`config.mk`:
```
export PLATFORM = asap7
export DESIGN_NAME = uart_receiver
export DESIGN_NICKNAME = d
export VERILOG_FILES = /design/src/rtl/uart_receiver.sv
export SDC_FILE = /design/constraint.sdc
export NUM_CORES = 1
export LEC_CHECK = 0
export ABC_CLOCK_PERIOD_IN_PS = 492
export BUFFER_PORTS_ARGS = -buffer_cell BUFx2_ASAP7_75t_R
export CAP_MARGIN = 25
export CORE_MARGIN = 1
export CORE_UTILIZATION = 40
export CORNER = BC
export CTS_BUF_LIST = BUFx8_ASAP7_75t_R
export CTS_CLUSTER_DIAMETER = 40
export DETAILED_ROUTE_END_ITERATION = 7
export GPL_ROUTABILITY_DRIVEN = 0
export PLACE_DENSITY = 0.69
export SYNTH_ARGS = -nofsm -noshare
export SYNTH_HDL_FRONTEND = slang
export SYNTH_SLANG_ARGS = --single-unit
```
`constraint.sdc`:
```
# times in ps, capacitances in fF
create_clock -name clk -period 492 [get_ports clk]
set_clock_uncertainty 15 [all_clocks]
set_input_delay 24.6 -clock clk [delete_from_list [all_inputs] [get_ports clk]]
set_output_delay 24.6 -clock clk [all_outputs]
set_load 0.5 [all_outputs]
```
`src/rtl/uart_receiver.sv`:
```
// UART receive stage: 16x oversampled, 8 data bits LSB first, optional parity, one stop bit.
// Emits each byte with a one-cycle valid strobe plus sticky parity/framing flags.
module uart_receiver #(
  parameter int CLK_FREQ_HZ = 100000000,
  parameter int BAUDRATE    = 9600
) (
  input  logic       clk,
  input  logic       rst,
  input  logic       pen,
  input  logic       peven,
  input  logic       rx,
  output logic [7:0] dout,
  output logic       valid,
  output logic       perr,
  output logic       ferr,
  output logic       busy,
  output logic [2:0] state_dbg
);

  localparam int OS_RAW    = (CLK_FREQ_HZ + BAUDRATE * 8) / (BAUDRATE * 16);
  localparam int OS_CYCLES = (OS_RAW < 1) ? 1 : OS_RAW;
  localparam int OS_W      = (OS_CYCLES > 1) ? $clog2(OS_CYCLES) : 1;
  localparam logic [OS_W-1:0] OS_LAST = OS_W'(OS_CYCLES - 1);

  typedef enum logic [2:0] {
    S_IDLE   = 3'd0,
    S_START  = 3'd1,
    S_DATA   = 3'd2,
    S_PARITY = 3'd3,
    S_STOP   = 3'd4,
    S_BREAK  = 3'd5
  } state_t;

  state_t          state_q, state_d;
  logic            sync1_q, rxs_q;
  logic [OS_W-1:0] os_cnt_q, os_cnt_d;
  logic [3:0]      tick_q, tick_d;
  logic [2:0]      bit_q, bit_d;
  logic [7:0]      data_q, data_d;
  logic            pen_q, pen_d;
  logic            peven_q, peven_d;
  logic            par_err_q, par_err_d;
  logic [7:0]      dout_q, dout_d;
  logic            valid_q, valid_d;
  logic            perr_q, perr_d;
  logic            ferr_q, ferr_d;
  logic            ostick;

  always_ff @(posedge clk or negedge rst) begin
    if (!rst) begin
      sync1_q <= 1'b1;
      rxs_q   <= 1'b1;
    end else begin
      sync1_q <= rx;
      rxs_q   <= sync1_q;
    end
  end

  // Oversample prescaler sits at zero while idle so the first tick lands a fixed delay after detection.
  assign ostick = (state_q != S_IDLE) && (os_cnt_q == OS_LAST);

  always_comb begin
    os_cnt_d = os_cnt_q + OS_W'(1);
    if (state_q == S_IDLE || ostick) os_cnt_d = '0;
  end

  always_comb begin
    state_d   = state_q;
    tick_d    = tick_q;
    bit_d     = bit_q;
    data_d    = data_q;
    pen_d     = pen_q;
    peven_d   = peven_q;
    par_err_d = par_err_q;
    dout_d    = dout_q;
    valid_d   = 1'b0;
    perr_d    = perr_q;
    ferr_d    = ferr_q;
    case (state_q)
      S_IDLE: begin
        if (!rxs_q) begin
          state_d   = S_START;
          tick_d    = 4'd0;
          bit_d     = 3'd0;
          pen_d     = pen;
          peven_d   = peven;
          par_err_d = 1'b0;
        end
      end
      S_START: begin
        if (ostick) begin
          if (tick_q == 4'd7) begin
            tick_d  = 4'd0;
            bit_d   = 3'd0;
            state_d = rxs_q ? S_IDLE : S_DATA;
          end else begin
            tick_d = tick_q + 4'd1;
          end
        end
      end
      S_DATA: begin
        if (ostick) begin
          tick_d = tick_q + 4'd1;
          if (tick_q == 4'd15) begin
            data_d[bit_q] = rxs_q;
            if (bit_q == 3'd7) state_d = pen_q ? S_PARITY : S_STOP;
            else               bit_d   = bit_q + 3'd1;
          end
        end
      end
      S_PARITY: begin
        if (ostick) begin
          tick_d = tick_q + 4'd1;
          if (tick_q == 4'd15) begin
            par_err_d = rxs_q ^ (peven_q ? (^data_q) : ~(^data_q));
            state_d   = S_STOP;
          end
        end
      end
      S_STOP: begin
        if (ostick) begin
          tick_d = tick_q + 4'd1;
          if (tick_q == 4'd15) begin
            valid_d = 1'b1;
            dout_d  = data_q;
            perr_d  = pen_q & par_err_q;
            ferr_d  = ~rxs_q;
            // A low stop bit parks in BREAK so a held-low line cannot start a new frame.
            state_d = rxs_q ? S_IDLE : S_BREAK;
          end
        end
      end
      S_BREAK: begin
        if (rxs_q) state_d = S_IDLE;
      end
      default: state_d = S_IDLE;
    endcase
  end

  always_ff @(posedge clk or negedge rst) begin
    if (!rst) begin
      state_q   <= S_IDLE;
      os_cnt_q  <= '0;
      tick_q    <= 4'd0;
      bit_q     <= 3'd0;
      data_q    <= 8'h00;
      pen_q     <= 1'b0;
      peven_q   <= 1'b0;
      par_err_q <= 1'b0;
      dout_q    <= 8'h00;
      valid_q   <= 1'b0;
      perr_q    <= 1'b0;
      ferr_q    <= 1'b0;
    end else begin
      state_q   <= state_d;
      os_cnt_q  <= os_cnt_d;
      tick_q    <= tick_d;
      bit_q     <= bit_d;
      data_q    <= data_d;
      pen_q     <= pen_d;
      peven_q   <= peven_d;
      par_err_q <= par_err_d;
      dout_q    <= dout_d;
      valid_q   <= valid_d;
      perr_q    <= perr_d;
      ferr_q    <= ferr_d;
    end
  end

  assign dout      = dout_q;
  assign valid     = valid_q;
  assign perr      = perr_q;
  assign ferr      = ferr_q;
  assign busy      = (state_q != S_IDLE);
  assign state_dbg = state_q;

endmodule

```
== Yosys cells after proc, flatten, opt, wreduce, memory -nomap -nowiden ==
Index checks and enable logic that the tools add are counted.
Word-level totals
  logic and storage cells: 101
  register bits after elaboration: 44
  memory bits (read-only): 0
  input port bits: 5
  memories kept: 0
  output and inout port bits: 15
  RAM bits: 0
  latch bits: 0
Operators by class
  $mul: 0
  multiplexer cells: 39
  magnitude comparators: 2
  $add $sub $neg: 3
  divide/modulo/power cells: 0
  shift operators: 0
  reduce and logical (&&, ||, !) cells: 17
  eq/ne operators: 22
  bitwise gates (word level): 4
Operators with widths (number)
  $mux 3: 19
  $ne 2x2->1 const B: 12
  $pmux 3 s6: 1
  $mux 4: 4
  $pmux 4 s3: 1
  $reduce_and 11->1: 1
  $add 10x1->10 const B: 1
  $eq 10x10->1 const B: 1
  $mux 10: 1
  $eq 3x3->1 const B: 3
  $pmux 3 s3: 1
  $reduce_bool 3->1: 3
  $bwmux 8: 1
  $mux 1: 8
  $reduce_and 4->1: 2
  $reduce_xor 8->1: 1
  $reduce_and 7->1: 1
  $eq 3x2->1 const B: 2
  $reduce_and 3->1: 2
  $add 4x1->4 const B: 1
  $eq 4x3->1 const B: 1
  $eq 4x4->1 const B: 1
  $lt 3x4->1 const B: 1
  $add 3x1->3 const B: 1
  other kinds (15): 17

== Logic depth before layout (Yosys ltp) ==
Gate-level depths: netlist of run 1.
  word-level depth: 7
  depth in mapped cells: 9
  depth with buffers taken out: 7

== Worst setup path before layout of run 1 ==
No wires, ideal clock.
  kind: reg2reg
  start point: register os_cnt_q[8]
  end point: register bit_q[0]
  clock period less this slack: 229.4 ps
  data arrival time: 199.8 ps
  stages on the path, launching flop included: 9
  buffers on the path: 2
  data required time: 462.4 ps
  library setup time: 14.6 ps
  setup slack: 262.6 ps
  cell sequence: DFFASRHQNx1 > AND2x2 > AND5x1 > BUFx4f > AO31x2 > AND4x1 > BUFx6f > AND3x1 > OR2x2
Between the ends
  word-level cells in the longest chain between the ends: 4
  elaborated cells on any way between the ends: 5
  those cells by class: 3 x eq/ne; 2 x reduce/logical
Ends and longest elaborated chain
  start: declaration: RTL line 36  | logic [OS_W-1:0] os_cnt_q, os_cnt_d;
  start signal: assignment: RTL line 156  | os_cnt_q <= os_cnt_d;
  $eq 10x10->1 *: RTL line 60  | assign ostick = (state_q != S_IDLE) && (os_cnt_q == OS_LAST);
  $logic_and 1x1->1 *: RTL line 60
  $ne 2x2->1 (no line)
  $reduce_and 7->1 (no line) *
  end signal: assignment: RTL line 158  | bit_q <= bit_d;
  end: declaration: RTL line 38  | logic [2:0] bit_q, bit_d;
Every way passes the cells marked *; elsewhere a longest branch is shown, timed or not.
A chain may end at the register's enable or synchronous reset.

== Worst setup path in the final report of run 1 ==
  start point: register state_q[2] (netlist: state_dbg[2])
  end point: register bit_q[0]
Between the ends
  word-level cells in the longest chain between the ends: 4
  elaborated cells on any way between the ends: 14
  those cells by class: 8 x eq/ne; 1 x mux; 5 x reduce/logical
Ends and longest elaborated chain
  start: declaration: RTL line 34  | state_t state_q, state_d;
  start signal: assignment: RTL line 155  | state_q <= state_d;
  $reduce_bool 3->1: RTL line 60
  $logic_and 1x1->1: RTL line 60
  $ne 2x2->1 (no line)
  $reduce_and 7->1 (no line)
Several ways; a longest one is shown, not always the timed one.

==> impl_results.html, run 1 <==
<table>
<tr><th>Metric</th><th>Value</th></tr>
<tr><th colspan="2">Floorplan</th></tr>
<tr><td>Core Footprint</td><td>~91 um^2</td></tr>
<tr><td>Die W</td><td>~12 um</td></tr>
<tr><td>Chip Height</td><td>between 10 and 15 um</td></tr>
<tr><td>Starting utilization of the core area</td><td>approximately two fifths</td></tr>
<tr><td>Standard-cell rows</td><td>35</td></tr>
<tr><td>Die outline area</td><td>between 100 and 150 um^2</td></tr>
<tr><td>Ports</td><td>20</td></tr>
<tr><th colspan="2">Finish</th></tr>
<tr><td>Area growth, synth to finish</td><td>14.0%</td></tr>
<tr><td>Ratio of cells with drive above 1 in the final layout</td><td>between 20% and 30%</td></tr>
<tr><td>Antenna diode count</td><td>0</td></tr>
<tr><td>Filler cell count</td><td>444</td></tr>
<tr><td>Nets</td><td>around 330</td></tr>
<tr><td>Post-route cell area</td><td>between 40 and 50 um^2</td></tr>
<tr><th colspan="2">Pwr</th></tr>
<tr><td>Pwr/cell area</td><td>roughly 4400 mW/mm^2</td></tr>
<tr><td>Leakage power figure</td><td>roughly 23 nW</td></tr>
<tr><td>Peak VDD IR</td><td>around 1.5 mV</td></tr>
<tr><td>Final Total Pwr</td><td>187 uW</td></tr>
<tr><th colspan="2">GRT</th></tr>
<tr><td>Global-route wire length before repair</td><td>about 1.1 mm</td></tr>
<tr><td>Vias in the first global route</td><td>approximately 2300</td></tr>
<tr><td>Total routing usage reported by global routing</td><td>under 10%</td></tr>
<tr><td>GRT overflow</td><td>0</td></tr>
<tr><td>Pin count of the biggest net entering global routing</td><td>45</td></tr>
<tr><th colspan="2">Synth</th></tr>
<tr><td>Cells after synthesis</td><td>about 260</td></tr>
<tr><td>Most frequent cell after synthesis</td><td>DFFASRHQNx1_ASAP7_75t_R</td></tr>
<tr><td>Proportion of synthesized chip area in sequential cells</td><td>approximately 44%</td></tr>
<tr><td>Synth warn</td><td>1</td></tr>
<tr><td>Per-instance average area after synthesis</td><td>between 0.1 and 0.15 um^2</td></tr>
<tr><td>Top cells by area in the synthesized netlist</td><td>DFFASRHQNx1_ASAP7_75t_R, OA21x2_ASAP7_75t_R, NAND2x1_ASAP7_75t_R</td></tr>
<tr><td>Fraction of synthesized cell area taken by the top area cell type</td><td>around 44%</td></tr>
<tr><td>Ranking of synthesized cells by instance count</td><td>DFFASRHQNx1_ASAP7_75t_R, INVx1_ASAP7_75t_R, NAND2x1_ASAP7_75t_R, AND3x1_ASAP7_75t_R, OA21x2_ASAP7_75t_R</td></tr>
<tr><td>Post-synthesis sequential element count</td><td>between 40 and 50</td></tr>
<tr><td>Netlist cell types</td><td>33</td></tr>
<tr><td>Library cell occupying the most area in the post-synthesis netlist</td><td>DFFASRHQNx1_ASAP7_75t_R</td></tr>
<tr><td>Synthesized cell area</td><td>~38 um^2</td></tr>
<tr><td>Fraction of synthesis flops using an asynchronous set or reset pin</td><td>100%</td></tr>
<tr><td>Most used DFF post-synth</td><td>DFFASRHQNx1_ASAP7_75t_R</td></tr>
<tr><th colspan="2">Route</th></tr>
<tr><td>ANT nets after route</td><td>0</td></tr>
<tr><td>Per-cell via count in the routed design</td><td>about 6.3</td></tr>
<tr><td>Drc violations</td><td>0</td></tr>
<tr><td>Post-Route WL</td><td>roughly 630 um</td></tr>
<tr><td>Drt initial violations</td><td>24</td></tr>
<tr><td>Total iterations of the first detailed-routing run</td><td>3</td></tr>
<tr><td>Vias after detailed routing</td><td>~2500</td></tr>
<tr><td>Wire length per cell after detailed routing</td><td>1.59 um</td></tr>
<tr><th colspan="2">Timing</th></tr>
<tr><td>Max transition margin</td><td>about 54%</td></tr>
<tr><td>Unrepaired setup endpoints after global routing</td><td>no</td></tr>
<tr><td>Number of endpoints with negative hold slack in the final report</td><td>0</td></tr>
<tr><td>Setup_tns</td><td>0 ps</td></tr>
<tr><td>Minimum period implied by the final worst setup slack</td><td>270 ps</td></tr>
<tr><td>Number of endpoints failing setup at the final stage</td><td>0</td></tr>
<tr><td>Max Fclk</td><td>3700 MHz</td></tr>
<tr><td>Fin. max-slew vios</td><td>0</td></tr>
<tr><td>Actual transition at the worst max-transition pin</td><td>~150 ps</td></tr>
<tr><td>Period utilization</td><td>a little over half</td></tr>
<tr><th colspan="2">Critical path</th></tr>
<tr><td>Reg2Reg Setup Slack</td><td>roughly 220 ps</td></tr>
<tr><td>Cells traversed along the worst timing path</td><td>AND3x4, INVx6, AND4x1, AO31x2, AND4x1, AND3x1, OR2x2</td></tr>
<tr><td>Maximum fanout encountered on the critical timing path</td><td>14</td></tr>
<tr><td>Crit-path leading delay family</td><td>simple AND/OR/NAND/NOR gates</td></tr>
<tr><td>Nature of the critical path startpoint</td><td>flop</td></tr>
<tr><td>Critical path buffer and inverter count</td><td>1</td></tr>
<tr><td>Signal arrival time at the worst endpoint</td><td>around 280 ps</td></tr>
<tr><td>Most frequent cell on the critical path</td><td>AND4x1_ASAP7_75t_R</td></tr>
<tr><td>Critical path start-end classification</td><td>flop to flop</td></tr>
<tr><td>Delay of the slowest cell on the worst path</td><td>roughly 74 ps</td></tr>
<tr><td>Crit end category</td><td>flop</td></tr>
<tr><td>Worst EP required</td><td>501 ps</td></tr>
<tr><td>Worst-path cell with the longest stage delay</td><td>DFFASRHQNx1_ASAP7_75t_R</td></tr>
<tr><th colspan="2">Min path</th></tr>
<tr><td>Worst hold-check path type</td><td>input port to async pin</td></tr>
<tr><th colspan="2">Clocking</th></tr>
<tr><td>Source-to-sink clock delay at the later pin of the worst-skew pair</td><td>37 ps</td></tr>
<tr><td>Buffer count from post-CTS setup fixing</td><td>0</td></tr>
<tr><td>Clock-pin slew on the worst setup and hold paths</td><td>13 ps</td></tr>
<tr><td>Clock tree from TritonCTS</td><td>done</td></tr>
<tr><td>Resized cells post-CTS</td><td>0</td></tr>
<tr><td>Sinks on the clock net</td><td>44</td></tr>
<tr><td>H-tree depth</td><td>2</td></tr>
<tr><td>Number of buffers on the longest clock path</td><td>2</td></tr>
<tr><td>Clock root buffer</td><td>BUFx8_ASAP7_75t_R</td></tr>
<tr><td>Number of buffers created by CTS</td><td>5</td></tr>
<tr><th colspan="2">Placed design</th></tr>
<tr><td>Quantity of I/O buffers inserted on ports</td><td>19</td></tr>
<tr><td>Dpl hpwl</td><td>roughly 450 um</td></tr>
<tr><td>Area post-placement</td><td>around 41 um^2</td></tr>
<tr><th colspan="2">Outcome</th></tr>
<tr><td>Outcome</td><td>finished clean</td></tr>
<tr><th colspan="2">Flow run</th></tr>
<tr><td>Maximum Capacitance Violations</td><td>0</td></tr>
</table>
==> layout make-up <==
cell class / instances / area, um^2 / area share [%]
clock buffer: 5 / 0.875 / 2.04
clock inverter: 2 / 0.146 / 0.340
inverter: 33 / 1.55 / 3.61
multi-input combinational: 172 / 17.7 / 41.4
sequential: 44 / 16.7 / 39.0
tap: 70 / 2.04 / 4.77
tie: 44 / 1.92 / 4.49
timing repair buffer: 26 / 1.90 / 4.43
==> metrics by stage <==
stage               setup WS [ps]  util [%]  hold slack [ps]  std cells
floorplan                     263         -            -16.2        305
global placement              229      45.5             10.6        382
detailed placement            225      45.5             10.7        382
CTS                           223      47.1             3.06        396
global route                  215      47.1             3.86        396
finish                        222      47.1            0.135        396
==> timing repair <==
action	in CTS	in global routing
endpoints found under the hold margin	3	0
endpoints found under the setup margin	0	0
hold buffers	7	0
==> worst register-to-register path: stages (launching register included) <==
cell and delay, ps:
DFFASRHQNx1_ASAP7_75t_R 74, AND3x4_ASAP7_75t_R 41, INVx6_ASAP7_75t_R 8, AND4x1_ASAP7_75t_R 27, AO31x2_ASAP7_75t_R 16, AND4x1_ASAP7_75t_R 40, AND3x1_ASAP7_75t_R 21, OR2x2_ASAP7_75t_R 14
==> flip-flops by register name, summed over array words and instances, names as in the netlist, 3 cells and up <==
name	cells
os_cnt_q	10
data_q	8
dout	8
tick_q	4
bit_q	3
state_dbg	3
==> logic make-up (layout without fill, tap and decap cells) <==
kind of cell / after synthesis / count (layout) / share of synthesized area (%)
buf+inv: 45 / 66 / 8.31
xor+xnor: 12 / 12 / 5.16
simple gates: 106 / 106 / 26.4
compound gates: 54 / 54 / 15.6
other cells: 1 / 44 / 0.116
flops: 44 / 44 / 44.4
==> cell usage in the layout, fill, tap and decap left out, types with 2 or more instances in the layout <==
cell and instances:
AND4x1_ASAP7_75t_R 11, OAI22x1_ASAP7_75t_R 2, AO21x1_ASAP7_75t_R 15, OAI21x1_ASAP7_75t_R 6
XOR2x2_ASAP7_75t_R 2, NOR2x1_ASAP7_75t_R 15, INVx1_ASAP7_75t_R 30, NAND2x1_ASAP7_75t_R 22
INVx2_ASAP7_75t_R 3, OR2x2_ASAP7_75t_R 3, OA211x2_ASAP7_75t_R 2, XNOR2x2_ASAP7_75t_R 9
AOI21x1_ASAP7_75t_R 7, AND3x1_ASAP7_75t_R 21, AND2x2_ASAP7_75t_R 12, OR3x1_ASAP7_75t_R 11
BUFx2_ASAP7_75t_R 26, OA21x2_ASAP7_75t_R 19, AO31x2_ASAP7_75t_R 2, TIEHIx1_ASAP7_75t_R 44
DFFASRHQNx1_ASAP7_75t_R 44, BUFx8_ASAP7_75t_R 5, AND5x1_ASAP7_75t_R 7
==> path summary, 6_finish.rpt <==
path,depth (start not counted),endpoint,from
worst max register to register,7,bit_q[0],state_dbg[2]
min in group clk,4,sync1_q,rx
worst min register to register,1,rxs_q,sync1_q
worst max-delay path,7,bit_q[0],state_dbg[2]
worst min-delay path,1,perr,rst
max in group asynchronous,1,sync1_q,rst
==> routing by layer <==
layer  vias up  GRT usage (%)  wire length, um
M1         963              -                -
M2        1411           13.2              243
M3         120           11.8              322
M4          15           1.94               48
M5           0           1.70               14
M6           0              0                0
M7           -              0                0
==> power breakdown <==
part | total (mW) | switching [mW] | internal (mW)
sequential | 0.0808 | 0.00144 | 0.0793
combinational | 0.0115 | 0.00733 | 0.00420
clock | 0.0944 | 0.0464 | 0.0481
Power figures use the tool's default switching activity.
==> run 2: changes to the inputs <==
- ABC_CLOCK_PERIOD_IN_PS: 492 -> 265
- clock period: 492 -> 265 ps (I/O delays scaled with it)
==> impl_results.html, run 2 (synthesis results as in run 1) <==
<table>
<tr><th>Metric</th><th>Value</th></tr>
<tr><th colspan="2">Route</th></tr>
<tr><td>M3 routed wirelength</td><td>about 320 um</td></tr>
<tr><td>Drc violations</td><td>0</td></tr>
<tr><td>Wire length per cell after detailed routing</td><td>around 1.5 um</td></tr>
<tr><td>Post-Route WL</td><td>about 610 um</td></tr>
<tr><td>ANT nets after route</td><td>0</td></tr>
<tr><td>Vias after detailed routing</td><td>~2500</td></tr>
<tr><td>M2 wire length</td><td>approximately 240 um</td></tr>
<tr><td>Total iterations of the first detailed-routing run</td><td>4</td></tr>
<tr><td>Per-cell via count in the routed design</td><td>6.10</td></tr>
<tr><td>Amount of wire on M4 after detailed routing</td><td>49 um</td></tr>
<tr><td>Drt initial violations</td><td>38</td></tr>
<tr><th colspan="2">Pwr</th></tr>
<tr><td>Pwr/cell area</td><td>around 8000 mW/mm^2</td></tr>
<tr><td>Peak VDD IR</td><td>between 2 and 3 mV</td></tr>
<tr><td>Final Total Pwr</td><td>approximately 350 uW</td></tr>
<tr><td>Logic gate share of total power</td><td>under 10%</td></tr>
<tr><td>Share of total power in sequential cells</td><td>between 40% and 50%</td></tr>
<tr><td>Clock network power share</td><td>50.3%</td></tr>
<tr><td>Switching Power</td><td>103 uW</td></tr>
<tr><td>Cell-internal power</td><td>about 250 uW</td></tr>
<tr><td>Leakage power figure</td><td>23.7 nW</td></tr>
<tr><td>Sw Share</td><td>~29%</td></tr>
<tr><th colspan="2">Clocking</th></tr>
<tr><td>Sinks on the clock net</td><td>44</td></tr>
<tr><td>Clock-pin slew on the worst setup and hold paths</td><td>~14 ps</td></tr>
<tr><td>H-tree depth</td><td>2</td></tr>
<tr><td>Buffer count from post-CTS setup fixing</td><td>0</td></tr>
<tr><td>Number of buffers created by CTS</td><td>5</td></tr>
<tr><td>Source-to-sink clock delay at the later pin of the worst-skew pair</td><td>between 30 and 40 ps</td></tr>
<tr><td>Number of buffers on the longest clock path</td><td>2</td></tr>
<tr><td>Clock tree from TritonCTS</td><td>done</td></tr>
<tr><td>Clock root buffer</td><td>BUFx8_ASAP7_75t_R</td></tr>
<tr><td>Resized cells post-CTS</td><td>0</td></tr>
<tr><th colspan="2">Critical path</th></tr>
<tr><td>Worst EP required</td><td>274 ps</td></tr>
<tr><td>Critical path start-end classification</td><td>flop to flop</td></tr>
<tr><td>Nature of the critical path startpoint</td><td>flop</td></tr>
<tr><td>Maximum fanout encountered on the critical timing path</td><td>11</td></tr>
<tr><td>Worst-path cell with the longest stage delay</td><td>AND5x1_ASAP7_75t_R</td></tr>
<tr><td>Delay of the slowest cell on the worst path</td><td>around 53 ps</td></tr>
<tr><td>Signal arrival time at the worst endpoint</td><td>255 ps</td></tr>
<tr><td>Crit end category</td><td>flop</td></tr>
<tr><td>Cells traversed along the worst timing path</td><td>AND2x2, AND5x1, AO31x2, AND4x1, AND3x1, OR2x2</td></tr>
<tr><th colspan="2">Finish</th></tr>
<tr><td>Final cell utilization of the core</td><td>between 40% and 50%</td></tr>
<tr><td>Post-route cell area</td><td>43.8 um^2</td></tr>
<tr><td>Flip-flop count of the largest register, all copies and words added</td><td>10</td></tr>
<tr><td>Register with the most flip-flops</td><td>os_cnt_q</td></tr>
<tr><td>Area growth, synth to finish</td><td>16.7%</td></tr>
<tr><td>Nets</td><td>approximately 340</td></tr>
<tr><td>Ratio of cells with drive above 1 in the final layout</td><td>about 30%</td></tr>
<tr><td>Commonest cells after routing, fill and taps aside</td><td>DFFASRHQNx1_ASAP7_75t_R, TIEHIx1_ASAP7_75t_R, INVx1_ASAP7_75t_R</td></tr>
<tr><td>Antenna diode count</td><td>0</td></tr>
<tr><th colspan="2">Timing</th></tr>
<tr><td>Setup_tns</td><td>0 ps</td></tr>
<tr><td>Fin. max-slew vios</td><td>0</td></tr>
<tr><td>Number of endpoints failing setup at the final stage</td><td>0</td></tr>
<tr><td>Max transition margin</td><td>53.0%</td></tr>
<tr><td>Actual transition at the worst max-transition pin</td><td>about 150 ps</td></tr>
<tr><td>Period utilization</td><td>a little over 90%</td></tr>
<tr><td>Hold WS</td><td>-2.54 ps</td></tr>
<tr><td>Number of endpoints with negative hold slack in the final report</td><td>2</td></tr>
<tr><td>Unrepaired setup endpoints after global routing</td><td>no</td></tr>
<tr><td>Max Fclk</td><td>~4100 MHz</td></tr>
<tr><td>Minimum period implied by the final worst setup slack</td><td>246 ps</td></tr>
<tr><th colspan="2">Floorplan</th></tr>
<tr><td>Core Footprint</td><td>between 90 and 100 um^2</td></tr>
<tr><td>Standard-cell rows</td><td>35</td></tr>
<tr><td>Chip Height</td><td>around 12 um</td></tr>
<tr><td>Ports</td><td>20</td></tr>
<tr><td>Die W</td><td>around 12 um</td></tr>
<tr><td>Die outline area</td><td>137 um^2</td></tr>
<tr><td>Starting utilization of the core area</td><td>41.3%</td></tr>
<tr><th colspan="2">GRT</th></tr>
<tr><td>Total routing usage reported by global routing</td><td>under 10%</td></tr>
<tr><td>Vias in the first global route</td><td>approximately 2300</td></tr>
<tr><td>Global-route wire length before repair</td><td>1.03 mm</td></tr>
<tr><td>Pin count of the biggest net entering global routing</td><td>45</td></tr>
<tr><td>GRT overflow</td><td>0</td></tr>
<tr><th colspan="2">Flow run</th></tr>
<tr><td>Maximum Capacitance Violations</td><td>0</td></tr>
<tr><th colspan="2">Outcome</th></tr>
<tr><td>Violations in the final reports</td><td>negative hold slack</td></tr>
<tr><td>Outcome</td><td>finished with violations</td></tr>
<tr><th colspan="2">Placed design</th></tr>
<tr><td>Area post-placement</td><td>42.0 um^2</td></tr>
<tr><td>Dpl hpwl</td><td>between 400 and 500 um</td></tr>
<tr><td>Quantity of I/O buffers inserted on ports</td><td>19</td></tr>
<tr><th colspan="2">Min path</th></tr>
<tr><td>Worst hold-check path type</td><td>input port to async pin</td></tr>
</table>
run 2: worst max-delay path, delay by kind of cell, from the launching register on:
kind	cells	cell delay, ps
AO/OA/AOI/OAI	1	24
flip-flops	1	49
AND/OR/NAND/NOR	5	144
run 2: worst paths after layout:
path,slack (ps),startpoint,cells after the start,to
setup / recovery,19,os_cnt_q[2],6,bit_q[0]
hold / removal,-3,rst,2,perr
setup reg to reg,19,os_cnt_q[2],6,bit_q[0]
hold reg to reg,16,sync1_q,1,rxs_q
max in group asynchronous,176,rst,2,sync1_q
min in group clk,7,rx,5,sync1_q
run 2: stage by stage:
stage,worst slack [ps],hold WS (ps),instances
3_5_place_dp,20.7,-0.637,389
2_1_floorplan,35.6,-27.5,305
3_3_place_gp,23.9,-0.690,389
4_1_cts,19.3,3.20,408
5_1_grt,13.4,3.02,408
6_report,18.9,-2.54,408
run 2: timing repair:
item | CTS | global route
hold endpoints to repair | 45 | 0
setup endpoints to repair | 0 | 0
hold buffers | 11 | 0
run 2: layout make-up:
type,count,area (um^2)
well taps,70,2.04
inverters,33,1.55
fillers,465,47.0
multi-input cells,172,17.7
clock inverters,3,0.175
tie cells,44,1.92
clock buffers,5,0.875
flip-flops and latches,44,16.7
repair buffers,37,2.86
run 2: metal layers:
layer | vias to the layer above | track usage (%) | part of all wire, %
M6 | 0 | 0 | 0
M4 | 12 | 1.91 | 8.0
M2 | 1381 | 12.4 | 39
M5 | 0 | 1.16 | 1.5
M1 | 986 | - | -
M3 | 110 | 12.2 | 51
M7 | - | 0 | 0
run 2: power by group through the flow:
stage	clock network, mW	registers [mW]	logic [mW]
6_report	0.176	0.149	0.0246
4_1_cts	0.178	0.149	0.0244
3_5_place_dp	0	0.152	0.0209
2_1_floorplan	0	0.152	0.0145
3_3_place_gp	0	0.152	0.0208
5_1_grt	0.186	0.149	0.0261
==> run 3: changes to the inputs <==
- CORE_UTILIZATION: 40 -> 45
- PLACE_DENSITY: 0.69 -> 0.74
==> impl_results.html, run 3 (synthesis results as in run 1) <==
<table>
<tr><th>Metric</th><th>Value</th></tr>
<tr><th colspan="2">Timing</th></tr>
<tr><td>Fin. max-slew vios</td><td>0</td></tr>
<tr><td>Number of endpoints failing setup at the final stage</td><td>0</td></tr>
<tr><td>Max Fclk</td><td>slightly above 4000 MHz</td></tr>
<tr><td>Number of endpoints with negative hold slack in the final report</td><td>0</td></tr>
<tr><td>Unrepaired setup endpoints after global routing</td><td>no</td></tr>
<tr><td>Hold WS</td><td>about 1.9 ps</td></tr>
<tr><td>Minimum period implied by the final worst setup slack</td><td>approximately 250 ps</td></tr>
<tr><td>Actual transition at the worst max-transition pin</td><td>around 150 ps</td></tr>
<tr><td>Period utilization</td><td>between 90% and 100%</td></tr>
<tr><td>Setup_tns</td><td>0 ps</td></tr>
<tr><td>Max transition margin</td><td>between 50% and 60%</td></tr>
<tr><td>Setup ws final</td><td>approximately 17 ps</td></tr>
<tr><th colspan="2">Finish</th></tr>
<tr><td>Post-route non-filler standard cell count</td><td>between 400 and 500</td></tr>
<tr><td>Register with the most flip-flops</td><td>os_cnt_q</td></tr>
<tr><td>Commonest cells after routing, fill and taps aside</td><td>DFFASRHQNx1_ASAP7_75t_R, TIEHIx1_ASAP7_75t_R, INVx1_ASAP7_75t_R</td></tr>
<tr><td>Ratio of cells with drive above 1 in the final layout</td><td>~29%</td></tr>
<tr><td>Nets</td><td>342</td></tr>
<tr><td>Flip-flop count of the largest register, all copies and words added</td><td>10</td></tr>
<tr><td>Filler cell count</td><td>between 400 and 500</td></tr>
<tr><td>Final cell utilization of the core</td><td>a little over half</td></tr>
<tr><td>Antenna diode count</td><td>0</td></tr>
<tr><td>Area growth, synth to finish</td><td>16.3%</td></tr>
<tr><td>Post-route cell area</td><td>43.7 um^2</td></tr>
<tr><th colspan="2">Clocking</th></tr>
<tr><td>Clock root buffer</td><td>BUFx8_ASAP7_75t_R</td></tr>
<tr><td>Number of buffers on the longest clock path</td><td>2</td></tr>
<tr><td>Number of buffers created by CTS</td><td>5</td></tr>
<tr><td>Sinks on the clock net</td><td>44</td></tr>
<tr><td>Clock-pin slew on the worst setup and hold paths</td><td>13 ps</td></tr>
<tr><td>Source-to-sink clock delay at the later pin of the worst-skew pair</td><td>~37 ps</td></tr>
<tr><td>Buffer count from post-CTS setup fixing</td><td>0</td></tr>
<tr><td>Clock tree from TritonCTS</td><td>done</td></tr>
<tr><td>H-tree depth</td><td>2</td></tr>
<tr><th colspan="2">Placed design</th></tr>
<tr><td>Area post-placement</td><td>~42 um^2</td></tr>
<tr><td>Quantity of I/O buffers inserted on ports</td><td>19</td></tr>
<tr><td>Dpl hpwl</td><td>approximately 440 um</td></tr>
<tr><td># placed instances</td><td>385</td></tr>
<tr><td>Place WS</td><td>22.3 ps</td></tr>
<tr><th colspan="2">Pwr</th></tr>
<tr><td>Cell-internal power</td><td>roughly 250 uW</td></tr>
<tr><td>Clock network power share</td><td>50.5%</td></tr>
<tr><td>Pwr/cell area</td><td>around 8000 mW/mm^2</td></tr>
<tr><td>Leakage power figure</td><td>roughly 24 nW</td></tr>
<tr><td>Final Total Pwr</td><td>approximately 350 uW</td></tr>
<tr><td>Logic gate share of total power</td><td>about 7%</td></tr>
<tr><td>Peak VDD IR</td><td>roughly 3.8 mV</td></tr>
<tr><td>Sw Share</td><td>between 20% and 30%</td></tr>
<tr><td>Switching Power</td><td>~100 uW</td></tr>
<tr><td>Share of total power in sequential cells</td><td>42.5%</td></tr>
<tr><th colspan="2">Critical path</th></tr>
<tr><td>Crit end category</td><td>flop</td></tr>
<tr><td>Worst EP required</td><td>between 200 and 300 ps</td></tr>
<tr><td>Signal arrival time at the worst endpoint</td><td>around 260 ps</td></tr>
<tr><td>Nature of the critical path startpoint</td><td>flop</td></tr>
<tr><td>Maximum fanout encountered on the critical timing path</td><td>11</td></tr>
<tr><td>Critical path start-end classification</td><td>flop to flop</td></tr>
<tr><th colspan="2">Floorplan</th></tr>
<tr><td>Die outline area</td><td>124 um^2</td></tr>
<tr><td>Starting utilization of the core area</td><td>46.5%</td></tr>
<tr><td>Die W</td><td>approximately 11 um</td></tr>
<tr><td>Ports</td><td>20</td></tr>
<tr><td>Chip Height</td><td>11.1 um</td></tr>
<tr><td>Core Footprint</td><td>between 80 and 90 um^2</td></tr>
<tr><td>Standard-cell rows</td><td>33</td></tr>
<tr><th colspan="2">GRT</th></tr>
<tr><td>Pin count of the biggest net entering global routing</td><td>45</td></tr>
<tr><td>Total routing usage reported by global routing</td><td>between 6 and 7%</td></tr>
<tr><td>GRT overflow</td><td>0</td></tr>
<tr><td>Vias in the first global route</td><td>roughly 2400</td></tr>
<tr><td>Global-route wire length before repair</td><td>between 1 and 1.5 mm</td></tr>
<tr><th colspan="2">Route</th></tr>
<tr><td>Total iterations of the first detailed-routing run</td><td>3</td></tr>
<tr><td>ANT nets after route</td><td>0</td></tr>
<tr><td>Drc violations</td><td>0</td></tr>
<tr><td>Vias after detailed routing</td><td>about 2500</td></tr>
<tr><td>M2 wire length</td><td>233 um</td></tr>
<tr><td>M3 routed wirelength</td><td>approximately 320 um</td></tr>
<tr><td>Post-Route WL</td><td>609 um</td></tr>
<tr><td>Per-cell via count in the routed design</td><td>~6.2</td></tr>
<tr><td>Wire length per cell after detailed routing</td><td>around 1.5 um</td></tr>
<tr><td>Drt initial violations</td><td>28</td></tr>
<tr><td>Amount of wire on M4 after detailed routing</td><td>45 um</td></tr>
<tr><th colspan="2">Flow run</th></tr>
<tr><td>Maximum Capacitance Violations</td><td>0</td></tr>
<tr><th colspan="2">Min path</th></tr>
<tr><td>Worst hold-check path type</td><td>input port to async pin</td></tr>
<tr><th colspan="2">Outcome</th></tr>
<tr><td>Outcome</td><td>finished clean</td></tr>
</table>
-- run 3: cell counts in the layout (fill, tap and decap cells not counted) --
Identical to the previous run, type by type.
-- run 3: worst paths after layout --
check / startpoint / cells after the start / endpoint / slack (ps)
setup / recovery: os_cnt_q[8] / 6 / bit_q[0] / 17
hold / removal: rst / 2 / dout[7] / 2
setup reg to reg: os_cnt_q[8] / 6 / bit_q[0] / 17
hold reg to reg: sync1_q / 1 / rxs_q / 17
max in group asynchronous: rst / 2 / rxs_q / 177
min in group clk: rx / 5 / sync1_q / 6
-- run 3: timing repair --
item,in CTS,in global routing
hold endpoints to repair,45,0
resized for setup,0,0
hold buffers,11,0
-- run 3: per-layer routing --
metal	track usage (%)	part of all wire, %
M7	0	0
M4	1.53	7.4
M6	0	0
M2	14.8	38
M5	1.59	2.0
M3	12.9	52
-- run 3: power groups by stage --
| stage | Sequential [mW] | Clock [mW] | Combinational, mW |
|---|---|---|---|
| after CTS | 0.149 | 0.178 | 0.0243 |
| after floorplan | 0.152 | 0 | 0.0145 |
| after detailed placement | 0.152 | 0 | 0.0208 |
| after global placement | 0.152 | 0 | 0.0207 |
| final | 0.149 | 0.177 | 0.0246 |
| after global routing | 0.149 | 0.185 | 0.0261 |
-- run 3: layout make-up --
class	instances	area, um^2	share of cell area, %
Sequential cell	44	16.7	38.2
Timing Repair Buffer	37	2.86	6.54
Inverter	33	1.55	3.54
Clock buffer	5	0.875	2.00
Tie cell	44	1.92	4.40
Multi-Input combinational cell	172	17.7	40.5
Tap cell	66	1.92	4.40
Clock inverter	3	0.175	0.400
-- run 3: worst max-delay path: stages, from the launching register on --
cell                     delay (ps)
DFFASRHQNx1_ASAP7_75t_R          47
AND2x2_ASAP7_75t_R               19
AND5x1_ASAP7_75t_R               53
AO31x2_ASAP7_75t_R               24
AND4x1_ASAP7_75t_R               39
AND3x1_ASAP7_75t_R               21
OR2x2_ASAP7_75t_R                14
